File: src/rtl/bomb_pkg.sv
// Shared types and counter widths for the bomb game sequencer.
// Imported by bomb_round_ctrl and its testbench.
package bomb_pkg;

  localparam int SEC_W   = 6;
  localparam int LIVES_W = 3;
  localparam int ROUND_W = 4;
  localparam int FACE_W  = 4;

  typedef enum logic [2:0] {
    S_IDLE,
    S_SHOW,
    S_PLAY,
    S_WIN,
    S_LOSE,
    S_DONE
  } state_t;

endpackage

File: src/rtl/sec_tick_gen.sv
// One-second prescaler: counts 0..TICK_DIV-1, tick on the wrap cycle.
// Ports: clk, rst_n (async low), clr (sync clear), tick (wrap strobe).
module sec_tick_gen #(
  parameter int TICK_DIV = 50000000
) (
  input  logic clk,
  input  logic rst_n,
  input  logic clr,
  output logic tick
);

  localparam int CW = (TICK_DIV > 2) ? $clog2(TICK_DIV) : 1;
  localparam logic [CW-1:0] LAST = CW'(TICK_DIV - 1);

  logic [CW-1:0] cnt;

  assign tick = (cnt == LAST);

  always_ff @(posedge clk or negedge rst_n) begin
    if (!rst_n) begin
      cnt <= '0;
    end else if (clr || tick) begin
      cnt <= '0;
    end else begin
      cnt <= cnt + CW'(1);
    end
  end

endmodule

File: src/rtl/bomb_round_ctrl.sv
// Multi-round bomb game sequencer: arm, show password, countdown, entry, face.
// Ports: arm/load/submit/sw_in/rand_num in; psw, status, faces, pulses out.
module bomb_round_ctrl
  import bomb_pkg::*;
#(
  parameter int PSW_W     = 7,
  parameter int CNT_SEC   = 20,
  parameter int SHOW_SEC  = 3,
  parameter int TICK_DIV  = 50000000,
  parameter int MAX_LIVES = 3,
  parameter int ROUNDS    = 3,
  parameter int FACE_SEC  = 2
) (
  input  logic               clk,
  input  logic               rst_n,
  input  logic               arm,
  input  logic               load,
  input  logic               submit,
  input  logic [PSW_W-1:0]   sw_in,
  input  logic [PSW_W-1:0]   rand_num,
  output logic [PSW_W-1:0]   psw,
  output logic               showing,
  output logic               input_en,
  output logic               bomb_on,
  output logic [SEC_W-1:0]   sec_left,
  output logic [LIVES_W-1:0] lives,
  output logic [ROUND_W-1:0] round_num,
  output logic               win_face,
  output logic               lose_face,
  output logic               beep_en,
  output logic               success,
  output logic               fail
);

  localparam logic [SEC_W-1:0]   SEC_CNT  = SEC_W'(CNT_SEC);
  localparam logic [SEC_W-1:0]   SEC_SHOW = SEC_W'(SHOW_SEC);
  localparam logic [SEC_W-1:0]   SEC_ONE  = SEC_W'(1);
  localparam logic [LIVES_W-1:0] LIV_MAX  = LIVES_W'(MAX_LIVES);
  localparam logic [LIVES_W-1:0] LIV_ONE  = LIVES_W'(1);
  localparam logic [ROUND_W-1:0] RND_ONE  = ROUND_W'(1);
  localparam logic [ROUND_W-1:0] RND_LAST = ROUND_W'(ROUNDS);
  localparam logic [FACE_W-1:0]  FACE_LEN = FACE_W'(FACE_SEC);
  localparam logic [FACE_W-1:0]  FACE_ONE = FACE_W'(1);

  state_t            state;
  logic [FACE_W-1:0] face_cnt;
  logic              won;
  logic              tick;
  logic              clr;
  logic              match;
  logic              sec_end;

  assign match   = (sw_in == psw);
  assign sec_end = (sec_left == SEC_ONE);

  // Prescaler restarts whenever the FSM is about to change state,
  // so every state sees its first tick a full second after entry.
  always_comb begin
    clr = 1'b0;
    if (!arm) begin
      clr = 1'b1;
    end else begin
      case (state)
        S_IDLE, S_DONE: clr = load;
        S_SHOW:         clr = tick && sec_end;
        S_PLAY:         clr = (submit && (match || lives <= LIV_ONE))
                              || (tick && sec_end);
        S_WIN, S_LOSE:  clr = tick && (face_cnt == FACE_ONE);
        default:        clr = 1'b1;
      endcase
    end
  end

  sec_tick_gen #(
    .TICK_DIV(TICK_DIV)
  ) u_tick (
    .clk  (clk),
    .rst_n(rst_n),
    .clr  (clr),
    .tick (tick)
  );

  always_ff @(posedge clk or negedge rst_n) begin
    if (!rst_n) begin
      state     <= S_IDLE;
      psw       <= '0;
      sec_left  <= SEC_CNT;
      lives     <= LIV_MAX;
      round_num <= RND_ONE;
      face_cnt  <= '0;
      won       <= 1'b0;
      success   <= 1'b0;
      fail      <= 1'b0;
    end else begin
      success <= 1'b0;
      fail    <= 1'b0;
      if (!arm) begin
        // psw deliberately keeps its value across an abort
        state     <= S_IDLE;
        sec_left  <= SEC_CNT;
        lives     <= LIV_MAX;
        round_num <= RND_ONE;
        face_cnt  <= '0;
        won       <= 1'b0;
      end else begin
        case (state)
          S_IDLE, S_DONE: begin
            if (load) begin
              psw       <= rand_num;
              round_num <= RND_ONE;
              lives     <= LIV_MAX;
              sec_left  <= SEC_SHOW;
              won       <= 1'b0;
              state     <= S_SHOW;
            end
          end
          S_SHOW: begin
            if (tick) begin
              if (sec_end) begin
                sec_left <= SEC_CNT;
                state    <= S_PLAY;
              end else begin
                sec_left <= sec_left - SEC_ONE;
              end
            end
          end
          S_PLAY: begin
            if (submit && match) begin
              success  <= 1'b1;
              won      <= 1'b1;
              face_cnt <= FACE_LEN;
              state    <= S_WIN;
            end else if (submit && lives <= LIV_ONE) begin
              lives    <= '0;
              fail     <= 1'b1;
              face_cnt <= FACE_LEN;
              state    <= S_LOSE;
            end else begin
              // a survivable miss does not stall the countdown
              if (submit) begin
                lives <= lives - LIV_ONE;
              end
              if (tick) begin
                if (sec_end) begin
                  sec_left <= '0;
                  fail     <= 1'b1;
                  face_cnt <= FACE_LEN;
                  state    <= S_LOSE;
                end else begin
                  sec_left <= sec_left - SEC_ONE;
                end
              end
            end
          end
          S_WIN: begin
            if (tick) begin
              if (face_cnt == FACE_ONE) begin
                if (round_num < RND_LAST) begin
                  round_num <= round_num + RND_ONE;
                  psw       <= rand_num;
                  lives     <= LIV_MAX;
                  sec_left  <= SEC_SHOW;
                  state     <= S_SHOW;
                end else begin
                  state <= S_DONE;
                end
              end else begin
                face_cnt <= face_cnt - FACE_ONE;
              end
            end
          end
          S_LOSE: begin
            if (tick) begin
              if (face_cnt == FACE_ONE) begin
                state <= S_DONE;
              end else begin
                face_cnt <= face_cnt - FACE_ONE;
              end
            end
          end
          default: state <= S_IDLE;
        endcase
      end
    end
  end

  // Outputs decode the registered state; won picks the final face.
  assign showing   = (state == S_SHOW);
  assign input_en  = (state == S_PLAY);
  assign bomb_on   = (state == S_SHOW) || (state == S_PLAY);
  assign win_face  = (state == S_WIN) || ((state == S_DONE) && won);
  assign lose_face = (state == S_LOSE) || ((state == S_DONE) && !won);
  assign beep_en   = (state == S_WIN) || (state == S_LOSE);

endmodule
File: config.mk
export PLATFORM = asap7
export DESIGN_NAME = bomb_round_ctrl
export DESIGN_NICKNAME = d
export VERILOG_FILES = /design/src/rtl/bomb_pkg.sv /design/src/rtl/sec_tick_gen.sv /design/src/rtl/bomb_round_ctrl.sv
export SDC_FILE = /design/constraint.sdc
export NUM_CORES = 1
export LEC_CHECK = 0
export BUFFER_PORTS_ARGS = -buffer_cell BUFx2_ASAP7_75t_R
export CORE_MARGIN = 2
export CORE_UTILIZATION = 45
export CORNER = WC
export CTS_BUF_LIST = BUFx8_ASAP7_75t_R BUFx16f_ASAP7_75t_R
export CTS_CLUSTER_SIZE = 10
export DETAILED_ROUTE_END_ITERATION = 10
export PLACE_DENSITY = 0.7
export SYNTH_ARGS = -nofsm -noshare
export SYNTH_HDL_FRONTEND = slang
export SYNTH_SLANG_ARGS = --single-unit
File: constraint.sdc
# times in ps, capacitances in fF
create_clock -name clk -period 580 [get_ports clk]
set_input_delay 116 -clock clk [delete_from_list [all_inputs] [get_ports clk]]
set_output_delay 116 -clock clk [all_outputs]
set_load 2 [all_outputs]
Word-level counts from Yosys, hierarchy flattened
Cells that the tools add are included.
{"block": "totals", "output_inout_bits": 28, "wordCells": 148, "register_bits": 56, "inputBits": 19}
{"block": "classes", "reduce_logical": 26, "add_sub_neg": 5, "mux": 70, "n_lt_le_gt_ge": 2, "eq_ne": 35}
{"cell": "$mux W6", "count": 11}
{"cell": "$mux W3", "count": 21}
{"cell": "$mux W4", "count": 12}
{"cell": "$mux W7", "count": 4}
{"cell": "$ne A3 B3 Y1 const B", "count": 9}
{"cell": "$add A26 B1 Y26 const B", "count": 1}
{"cell": "$eq A26 B26 Y1 const B", "count": 1}
{"cell": "$mux W26", "count": 1}
{"cell": "$pmux W6 S4", "count": 1}
{"cell": "$ne A3 B2 Y1 const B", "count": 6}
{"cell": "$reduce_and A9 Y1", "count": 2}
{"cell": "$pmux W4 S2", "count": 2}
{"cell": "$pmux W3 S5", "count": 1}
{"cell": "$pmux W7 S2", "count": 1}
{"cell": "$mux W1", "count": 13}
{"cell": "$ne A5 B2 Y1 const B", "count": 2}
{"cell": "$reduce_and A5 Y1", "count": 2}
{"cell": "$pmux W3 S3", "count": 1}
{"cell": "$ne A2 B2 Y1 const B", "count": 4}
{"cell": "$eq A7 B7 Y1", "count": 1}
{"cell": "$logic_and A1 B1 Y1", "count": 7}
{"cell": "$logic_or A1 B1 Y1", "count": 7}
{"cell": "$reduce_and A7 Y1", "count": 1}
{"cell": "$eq A3 B2 Y1 const B", "count": 2}
{"cell": "22 further kinds", "count": 25}

Longest topological paths before layout
Gate-level depths: netlist of the first run.
{"block": "depth", "word_depth": 8, "depth_mapped": 8, "depth_no_buf": 6}

Modules after synthesis
A second synthesis of the first run with hierarchy kept.
{"block": "unflattened", "hier_cells": 391, "area_unflattened_um2": 53.596}
{"mod": "bomb_round_ctrl", "area_per_inst_um2": 30.399, "seq_area_each_um2": 11.372, "cells_per_inst": 239, "n_inst": 1}
{"mod": "sec_tick_gen", "area_per_inst_um2": 23.197, "seq_area_each_um2": 9.856, "cells_per_inst": 152, "n_inst": 1}

Least setup slack after synthesis of the first run
No wires, ideal clock.
{"block": "synth_path", "kind": "reg-to-reg", "startpoint": "register u_tick.cnt[0]", "endpoint": "register u_tick.cnt[23]", "setup_ps": 35.0, "path_slack_ps": 23.9, "path_stages_with_launch": 7, "required_ps": 545.0, "period_less_slack_ps": 556.1, "n_path_buf": 0, "t_arrival_ps": 521.1, "path_cell_list": "DFFASRHQNx1 > OR5x2 > OR5x2 > OR3x2 > OR4x1 > NAND2x1 > AND3x2"}
{"block": "synth_via", "elab_chain_cells": 7, "word_cells_on_any_way": 9, "classes_between": "add/sub (1); eq/ne (1); mux (3); reduce/logical (4)"}
{"element": "from (decl)", "line": "sec_tick_gen.sv:15", "source": "logic [CW-1:0] cnt;"}
{"element": "from (signal assigned)", "line": "sec_tick_gen.sv:25", "source": "cnt <= cnt + CW'(1);"}
{"element": "branches (longest 6 deep; another with $add A26 B1 Y26)"}
{"element": "$mux W26 *", "line": "sec_tick_gen.sv:22", "source": "end else if (clr || tick) begin"}
Mark *: on every way between the ends.
A chain may end at the register's enable or synchronous reset.

Final worst setup path of the first run
{"block": "layout_path", "startpoint": "register u_tick.cnt[2]", "endpoint": "register face_cnt[2]"}
{"block": "layout_via", "elab_chain_cells": 3, "word_cells_on_any_way": 4, "classes_between": "eq/ne (3); reduce/logical (1)"}
{"element": "$eq A26 B26 Y1 *", "line": "sec_tick_gen.sv:17", "source": "assign tick = (cnt == LAST);"}
{"element": "$ne A5 B2 Y1 (no line) or $ne A3 B2 Y1 (tied branches)"}
{"element": "$reduce_and A5 Y1 (no line) *"}
{"element": "to (signal assigned)", "line": "bomb_round_ctrl.sv:168", "source": "face_cnt <= face_cnt - FACE_ONE;"}
{"element": "to (signal assigned)", "line": "bomb_round_ctrl.sv:177", "source": "face_cnt <= face_cnt - FACE_ONE;"}
{"element": "to (decl)", "line": "bomb_round_ctrl.sv:46", "source": "logic [FACE_W-1:0] face_cnt;"}
Mark *: on every way between the ends. The rest lies on a longest branch, timed or not.

==> results_dict.tcl, run 1 <==
set metrics [dict create \
    fmax_mhz 1850 \
    hold_violations 0 \
    die_h_um 14.8 \
    clockPowerShare_pct 14.5 \
    yosys_most_used_dff "DFFASRHQNx1" \
    maxCapViolations 0 \
    synth_most_common_cell "DFFASRHQNx1" \
    critical_path_class "reg -> reg" \
    post-route-drc-count 0 \
    antenna_cells 0 \
    worst_slack_ps 39.9 \
    async_reset_ff_share_pct 100 \
    crit_buf_inv 0 \
    p_seq_share_pct 28.9 \
    skew_ps 4.97 \
    cts_buffer_depth 2 \
    core_um2 113 \
    ys_types 37 \
    seq_area_frac_synth_pct 40.2 \
    synth_top_cell_by_area "DFFASRHQNx1" \
    synth_cells 391 \
    crit_slowest_cell "DFFASRHQNx1" \
    holdBufCountCts 0 \
    period_share_pct 93.1 \
    start_util_pct 46.7 \
    wl_per_cell_um 1.81 \
    cts_max_level 2 \
    cts_resized 0 \
    timing.rr.end "face_cnt[2]" \
    rr_worst_depth 6 \
    multi_input_area_um2 28.1 \
    switching_power_uw 170 \
    dr.pass1.iters 3 \
    min_path_type "in -> async" \
    track_usage_pct 5.62 \
    dieArea_um2 220 \
    relSlewSlack_pct 38.1 \
    grt_remaining_overflow 0 \
    maxSlewViolCount 0 \
    synthTopCellsByArea "DFFASRHQNx1, NAND2x1, AND3x1" \
    drive_gt1_share_pct 30.2 \
    io_pins 47 \
    arrival_ps 582 \
    required_ps 622 \
    yosysWarnings 1 \
    clkTransAtPathRegs_ps 29 \
    intPower_uw 230 \
    place_ws_ps 44.8 \
    syn_area_um2 52.8 \
    p_leak_nw 605 \
    vias 3899 \
    rows 39 \
    ant_nets 0 \
    register_area_um2 21.2 \
    syn_area_per_cell_um2 0.135 \
    p_comb_share_pct 56.6 \
    power_density_mw_per_mm2 6450 \
    die_w_um 14.8 \
    endpoint_kind "register" \
    finalSetupTns_ps 0 \
    cts_num_sinks 56 \
    routed_via_density 6.75 \
    grt_pass1_wl_um 1690 \
    status "complete, no violations" \
    r2r-start "u_tick.cnt[2]" \
    finalWorstPathRequiredPeriod_ps 540 \
    grt_max_degree 42 \
    crit_fanout 6 \
    synth_commonest_cells "DFFASRHQNx1, INVx1, NAND2x1" \
    grt_pass1_vias 3522 \
    clk_latency_ps 72 \
    yosysTopAreaCellShare_pct 40.2 \
    drt_iter0_drc 132 \
    r2r_slack_ps 40 \
    slowest_delay_ps 108 \
    final_nets 518 \
    rsz0062_at_grt "no" \
    portBuffers 46 \
    cts_buffers 5 \
    place.gp.congestion 0.575 \
    cp-start-kind "register" \
    dp_hpwl_um 833 \
    tritoncts "built" \
    synth_seq_cells 56 \
    path_cells "OR5x2, OR3x1, OR4x1, OAI21x1, AND3x1, OA21x2" \
    fillerInstances 600 \
    cts_setup_buffers 0 \
    setup_viol 0 \
    syn2layout_area_growth_pct 17.5 \
    tightest_slew_ps 198 \
    path_delay_family "simple AND/OR/NAND/NOR gates" \
    cts_root_buffer "BUFx8" \
    p_sw_share_pct 42.4 \
    wl_um 1050 \
    ir_drop_mv 3.33 \
    final_util_pct 54.8 \
]
metrics by stage:
step | power, mW | hold WS, ps | cell area (µm²) | std cells
floorplan | 0.304 | 73.2 | 55.2 | 446
global placement | 0.342 | 91.5 | 60.8 | 570
detailed placement | 0.344 | 93.7 | 60.8 | 570
CTS | 0.402 | 74.5 | 62.1 | 578
global route | 0.417 | 73.4 | 62.1 | 578
finish | 0.400 | 73.2 | 62.1 | 578
final cells by class:
cell class,instances,share of cell area [%]
multi-input cells,268,45.3
flip-flops and latches,56,34.2
repair buffers,64,7.54
tie cells,56,3.95
well taps,78,3.67
inverters,48,3.38
clock buffers,6,1.69
clock inverters,2,0.282
cell families (layout without fill, tap and decap cells):
logic type | after synthesis | after routing | synth area share, %
AOI/OAI and AO/OA | 74 | 74 | 16.7
xor gates and xnor gates | 14 | 14 | 4.28
buffers and inverters | 66 | 120 | 6.49
DFF | 56 | 56 | 40.2
other | 1 | 56 | 0.0829
and+or+nand+nor | 180 | 180 | 32.3
worst max-delay path by stage:
stage	from	endpoint	slack [ps]	depth (start not counted)
floorplan	u_tick.cnt[0]	u_tick.cnt[23]	24	6
global placement	u_tick.cnt[2]	face_cnt[3]	52	6
detailed placement	sw_in[6]	sec_left[1]	45	7
CTS	u_tick.cnt[2]	face_cnt[3]	42	6
global route	u_tick.cnt[2]	face_cnt[3]	23	6
finish	u_tick.cnt[2]	face_cnt[2]	40	6
metal layers:
metal  GRT usage (%)  vias to the layer above  wire (µm)
M2              12.8                     2166        419
M7                 0                        -          0
M3              11.1                      193        507
M6                 0                        0          0
M1                 -                     1517          -
M5             0.982                        0         13
M4              2.44                       23        105
state kept, by name, summed over array words and instances (netlist names):
| name | flops |
|---|---|
| face_cnt | 4 |
| fail | 1 |
| lives | 3 |
| psw | 7 |
| round_num | 4 |
| sec_left | 6 |
| state | 3 |
| success | 1 |
| u_tick.cnt | 26 |
| won | 1 |
cell usage in the layout, fill, tap and decap left out, drive strengths merged:
cell type / count
AND2: 13
AOI221: 2
NAND3: 2
AO21: 10
OR5: 9
OR4: 7
NOR2: 9
OA22: 2
OA21: 22
NAND2: 46
OAI22: 5
OA211: 8
NOR3: 3
DFFASRHQN: 56
XNOR2: 9
BUF: 70
AND4: 12
OA31: 2
AO221: 1
AND5: 6
OAI21: 10
TIEHI: 56
AOI211: 1
AOI22: 2
AND3: 37
OR2: 12
OR3: 24
XOR2: 5
INV: 50
AOI21: 8
AO222: 1
power by group through the flow:
stage                     combinational (mW)  clock, mW  sequential (mW)
after CTS                              0.228     0.0592            0.115
final                                  0.227     0.0580            0.116
after detailed placement               0.227          0            0.117
after global placement                 0.225          0            0.117
after floorplan                        0.190          0            0.113
after global routing                   0.239     0.0611            0.117
(Power assumes the default switching activity.)
==> run 2: changes to the inputs <==
CELL_PAD_IN_SITES_DETAIL_PLACEMENT = 2   (was unset)
CELL_PAD_IN_SITES_GLOBAL_PLACEMENT = 2   (was unset)
CORE_UTILIZATION = 39   (was 45)
PLACE_DENSITY = 0.85   (was 0.7)
==> results_dict.tcl, run 2 (same netlist as run 1, synthesis figures left out) <==
set metrics [dict create \
    track_usage_pct 6.24 \
    clkTransAtPathRegs_ps 31 \
    routed_via_density 6.75 \
    grt_remaining_overflow 0 \
    final_nets 525 \
    status "complete, no violations" \
    critical_path_class "reg -> reg" \
    arrival_ps 578 \
    r2r_slack_ps 46 \
    ant_nets 0 \
    io_pins 47 \
    finalSetupTns_ps 0 \
    path_cells "OR4x1, OR5x1, OR4x1, OAI21x1, AND3x1, OA21x2" \
    rr_worst_depth 6 \
    drt_iter0_drc 56 \
    r2r-start "u_tick.cnt[14]" \
    holdBufCountCts 0 \
    finalWorstPathRequiredPeriod_ps 534 \
    dieArea_um2 244 \
    cp-start-kind "register" \
    fin_cells 591 \
    wl_per_cell_um 2.10 \
    fmax_mhz 1870 \
    wirelength_m2_um 489 \
    cts_resized 0 \
    dp_hpwl_um 986 \
    cts_root_buffer "BUFx8" \
    cts_buffer_depth 2 \
    cp-startpoint "u_tick.cnt[14]" \
    portBuffers 46 \
    cts_buffers 5 \
    crit_slowest_cell "DFFASRHQNx1" \
    grt_pass1_vias 3967 \
    clk_latency_ps 74 \
    drive_gt1_share_pct 31.0 \
    crit_path_end "face_cnt[2]" \
    core_um2 131 \
    cts_max_level 2 \
    dr.pass1.iters 4 \
    ir_drop_mv 1.64 \
    timing.rr.end "face_cnt[2]" \
    vias 3987 \
    maxSlewViolCount 0 \
    endpoint_kind "register" \
    crit_fanout 6 \
    min_path_cells 2 \
    cts_setup_buffers 0 \
    dp_cells 583 \
    relSlewSlack_pct 34.6 \
    skew_ps 6.68 \
    tritoncts "built" \
    mostFrequentLayoutCells "BUFx2, DFFASRHQNx1, TIEHIx1, INVx1, NAND2x1" \
    die_w_um 15.6 \
    final_common_cell "BUFx2" \
    antenna_cells 0 \
    largest_reg_flops 26 \
    grt_max_degree 44 \
    largest_register "u_tick.cnt" \
    rsz0062_at_grt "no" \
    maxCapViolations 0 \
    post-route-drc-count 0 \
    hold_violations 0 \
    setup_viol 0 \
    period_share_pct 92.1 \
    power_density_mw_per_mm2 6430 \
    min_path_type "in -> reg" \
    critPathMostFrequentCell "OR4x1" \
    place.gp.congestion 0.565 \
    syn2layout_area_growth_pct 18.6 \
    wl_m4_um 111 \
    largestRegisters "u_tick.cnt (26), psw (7), sec_left (6)" \
    cts_num_sinks 56 \
    required_ps 624 \
    m3_length_um 622 \
    wl_um 1240 \
    grt_pass1_wl_um 2010 \
    tightest_slew_ps 209 \
    final_util_pct 47.8 \
    p_leak_nw 612 \
    die_h_um 15.6 \
    start_util_pct 40.3 \
    slowest_delay_ps 127 \
    rows 42 \
]
-- run 2: per-layer routing --
| layer | track usage, % | vias up | part of all wire (%) |
|---|---|---|---|
| M7 | 0 | - | 0 |
| M6 | 0 | 0 | 0 |
| M5 | 1.21 | 0 | 1.4 |
| M4 | 2.52 | 24 | 8.9 |
| M3 | 13.1 | 166 | 50 |
| M2 | 13.4 | 2268 | 39 |
| M1 | - | 1529 | - |
-- run 2: power by group --
part	total (mW)	internal (mW)	leakage (nW)	switching, mW
sequential	0.116	0.0921	117	0.0236
clock	0.0557	0.0250	20.0	0.0307
combinational	0.231	0.110	475	0.121
total	0.403	0.227	612	0.175
-- run 2: how the worst min path moves through the flow --
stage                             from           end  slack (ps)
after floorplan                  rst_n      lives[0]          73
after global placement    round_num[3]  round_num[3]          92
after detailed placement  round_num[3]  round_num[3]          95
after CTS                  rand_num[3]        psw[3]          73
after global routing       rand_num[1]        psw[1]          72
final                      rand_num[6]        psw[6]          75
-- run 2: layout make-up --
type,count,area [µm²]
Clock buffer,5,0.875
Clock inverter,3,0.233
Fill cell,930,68.4
Inverter,48,2.10
Multi-Input combinational cell,268,28.1
Sequential cell,56,21.2
Tap cell,84,2.45
Tie cell,56,2.45
Timing Repair Buffer,71,5.19
-- run 2: critical path: cells and delay by family (launching register included) --
kind,cells,cell delay (ps)
DFF,1,127
AOI/OAI and AO/OA,2,82
and+or+nand+nor,4,295
-- run 2: through the flow --
step	hold slack [ps]	total power [mW]	instance area, µm²	setup WS (ps)
after floorplan	73.2	0.304	55.2	23.9
after global placement	91.9	0.345	61.5	53.5
after detailed placement	94.9	0.350	61.5	49.5
after CTS	73.3	0.406	62.6	47.4
after global routing	71.8	0.421	62.6	31.8
final	75.1	0.403	62.6	46.1
==> run 3: changes to the inputs <==
CORE_UTILIZATION = 42   (was 39)
PLACE_DENSITY = 0.9   (was 0.85)
clock period = 680 ps   (was 580 ps; I/O delays follow)
==> results_dict.tcl, run 3 (same netlist as run 1, synthesis figures left out) <==
set metrics [dict create \
    cts_num_sinks 56 \
    skew_ps 7.64 \
    holdWs_ps 89.6 \
    timing.rr.end "u_tick.cnt[23]" \
    clk_latency_ps 75 \
    final_area_um2 61.4 \
    cp-start-kind "register" \
    core_um2 120 \
    vias 3977 \
    final_nets 506 \
    endpoint_kind "register" \
    cts_resized 0 \
    hold_violations 0 \
    largest_register "u_tick.cnt" \
    wl_um 1230 \
    setup_viol 0 \
    power_density_mw_per_mm2 5590 \
    grt_remaining_overflow 0 \
    dr.pass1.iters 3 \
    fin_cells 568 \
    ir_drop_mv 2.63 \
    place.gp.congestion 0.569 \
    rsz0062_at_grt "no" \
    die_w_um 15.2 \
    finalPower_uw 343 \
    io_pins 47 \
    cts_max_level 2 \
    r2r-start "u_tick.cnt[0]" \
    drive_gt1_share_pct 28.5 \
    required_ps 725 \
    rows 40 \
    crit_slowest_cell "DFFASRHQNx1" \
    largest_reg_flops 26 \
    largestRegisters "u_tick.cnt (26), psw (7), sec_left (6)" \
    tritoncts "built" \
    path_delay_family "simple AND/OR/NAND/NOR gates" \
    track_usage_pct 6.49 \
    maxCapViolations 0 \
    cts_root_buffer "BUFx8" \
    start_util_pct 43.9 \
    crit_path_end "u_tick.cnt[23]" \
    relSlewSlack_pct 36.1 \
    cp.depth 6 \
    routed_via_density 7.00 \
    dpl_cell_area_um2 60.0 \
    worst_slack_ps 96.8 \
    critPathMostFrequentCell "OR5x2" \
    post-route-drc-count 0 \
    drt_iter0_drc 97 \
    grt_pass1_vias 3899 \
    r2r_slack_ps 97 \
    dieArea_um2 231 \
    ant_nets 0 \
    cp-startpoint "u_tick.cnt[0]" \
    mostFrequentLayoutCells "DFFASRHQNx1, TIEHIx1, BUFx2, INVx1, NAND2x1" \
    wirelength_m2_um 476 \
    wl_per_cell_um 2.17 \
    portBuffers 46 \
    fmax_mhz 1710 \
    period_share_pct 85.8 \
    m3_length_um 635 \
    cts_buffers 5 \
    wl_m4_um 103 \
    tightest_slew_ps 205 \
    p_leak_nw 588 \
    dp_hpwl_um 967 \
    cts_setup_buffers 0 \
    die_h_um 15.2 \
    finalWorstPathRequiredPeriod_ps 583 \
    dp_cells 560 \
    finalSetupTns_ps 0 \
    crit_fanout 7 \
    grt_max_degree 41 \
    min_path_type "in -> async" \
    antenna_cells 0 \
    status "complete, no violations" \
    crit_buf_inv 0 \
    place_ws_ps 91.7 \
    path_cells "OR5x2, OR5x2, OR3x2, OR4x1, NAND2x1, AND3x2" \
    maxSlewViolCount 0 \
    arrival_ps 629 \
    grt_pass1_wl_um 1970 \
    clkTransAtPathRegs_ps 35 \
    final_util_pct 51.1 \
    rr_worst_depth 6 \
    cts_buffer_depth 2 \
    holdBufCountCts 0 \
    critical_path_class "reg -> reg" \
    slowest_delay_ps 120 \
    syn2layout_area_growth_pct 16.3 \
]
-- run 3: changes by cell type in the layout (fill, tap and decap cells not counted) --
cell,before,now
INVx1,49,48
BUFx2,70,51
CKINVDCx6p67,0,1
-- run 3: layout make-up --
class	count	area, µm²
fill	840	58.7
multi-input combinational	268	28.1
sequential	56	21.2
timing repair buffer	52	3.81
tie	56	2.45
tap	80	2.33
inverter	48	2.10
clock buffer	5	0.875
clock inverter	3	0.539
-- run 3: power by group --
part	total [mW]	internal, mW	switching, mW	leakage, nW
registers	0.102	0.0785	0.0229	117
clock network	0.0505	0.0223	0.0282	22.0
logic	0.191	0.0909	0.0998	449
total	0.343	0.192	0.151	588
-- run 3: worst reg2reg max path: stages, from the launching register on --
cell and delay [ps]:
DFFASRHQNx1 120, OR5x2 112, OR5x2 111, OR3x2 77
OR4x1 72, NAND2x1 20, AND3x2 43
-- run 3: how the worst min path moves through the flow --
stage            startpoint      endpoint  slack (ps)
5_1_grt         rand_num[5]        psw[5]          89
3_3_place_gp   round_num[2]  round_num[2]          92
2_1_floorplan  round_num[2]  round_num[2]          87
3_5_place_dp   round_num[2]  round_num[2]          95
4_1_cts         rand_num[6]        psw[6]          92
6_report              rst_n      lives[2]          90
-- run 3: per-layer routing --
metal | share of wire [%] | vias up | global-route usage, %
M1 | - | 1491 | -
M2 | 39 | 2315 | 13.8
M3 | 51 | 148 | 13.8
M4 | 8.3 | 23 | 2.66
M5 | 1.5 | 0 | 1.18
M6 | 0 | 0 | 0
M7 | 0 | - | 0
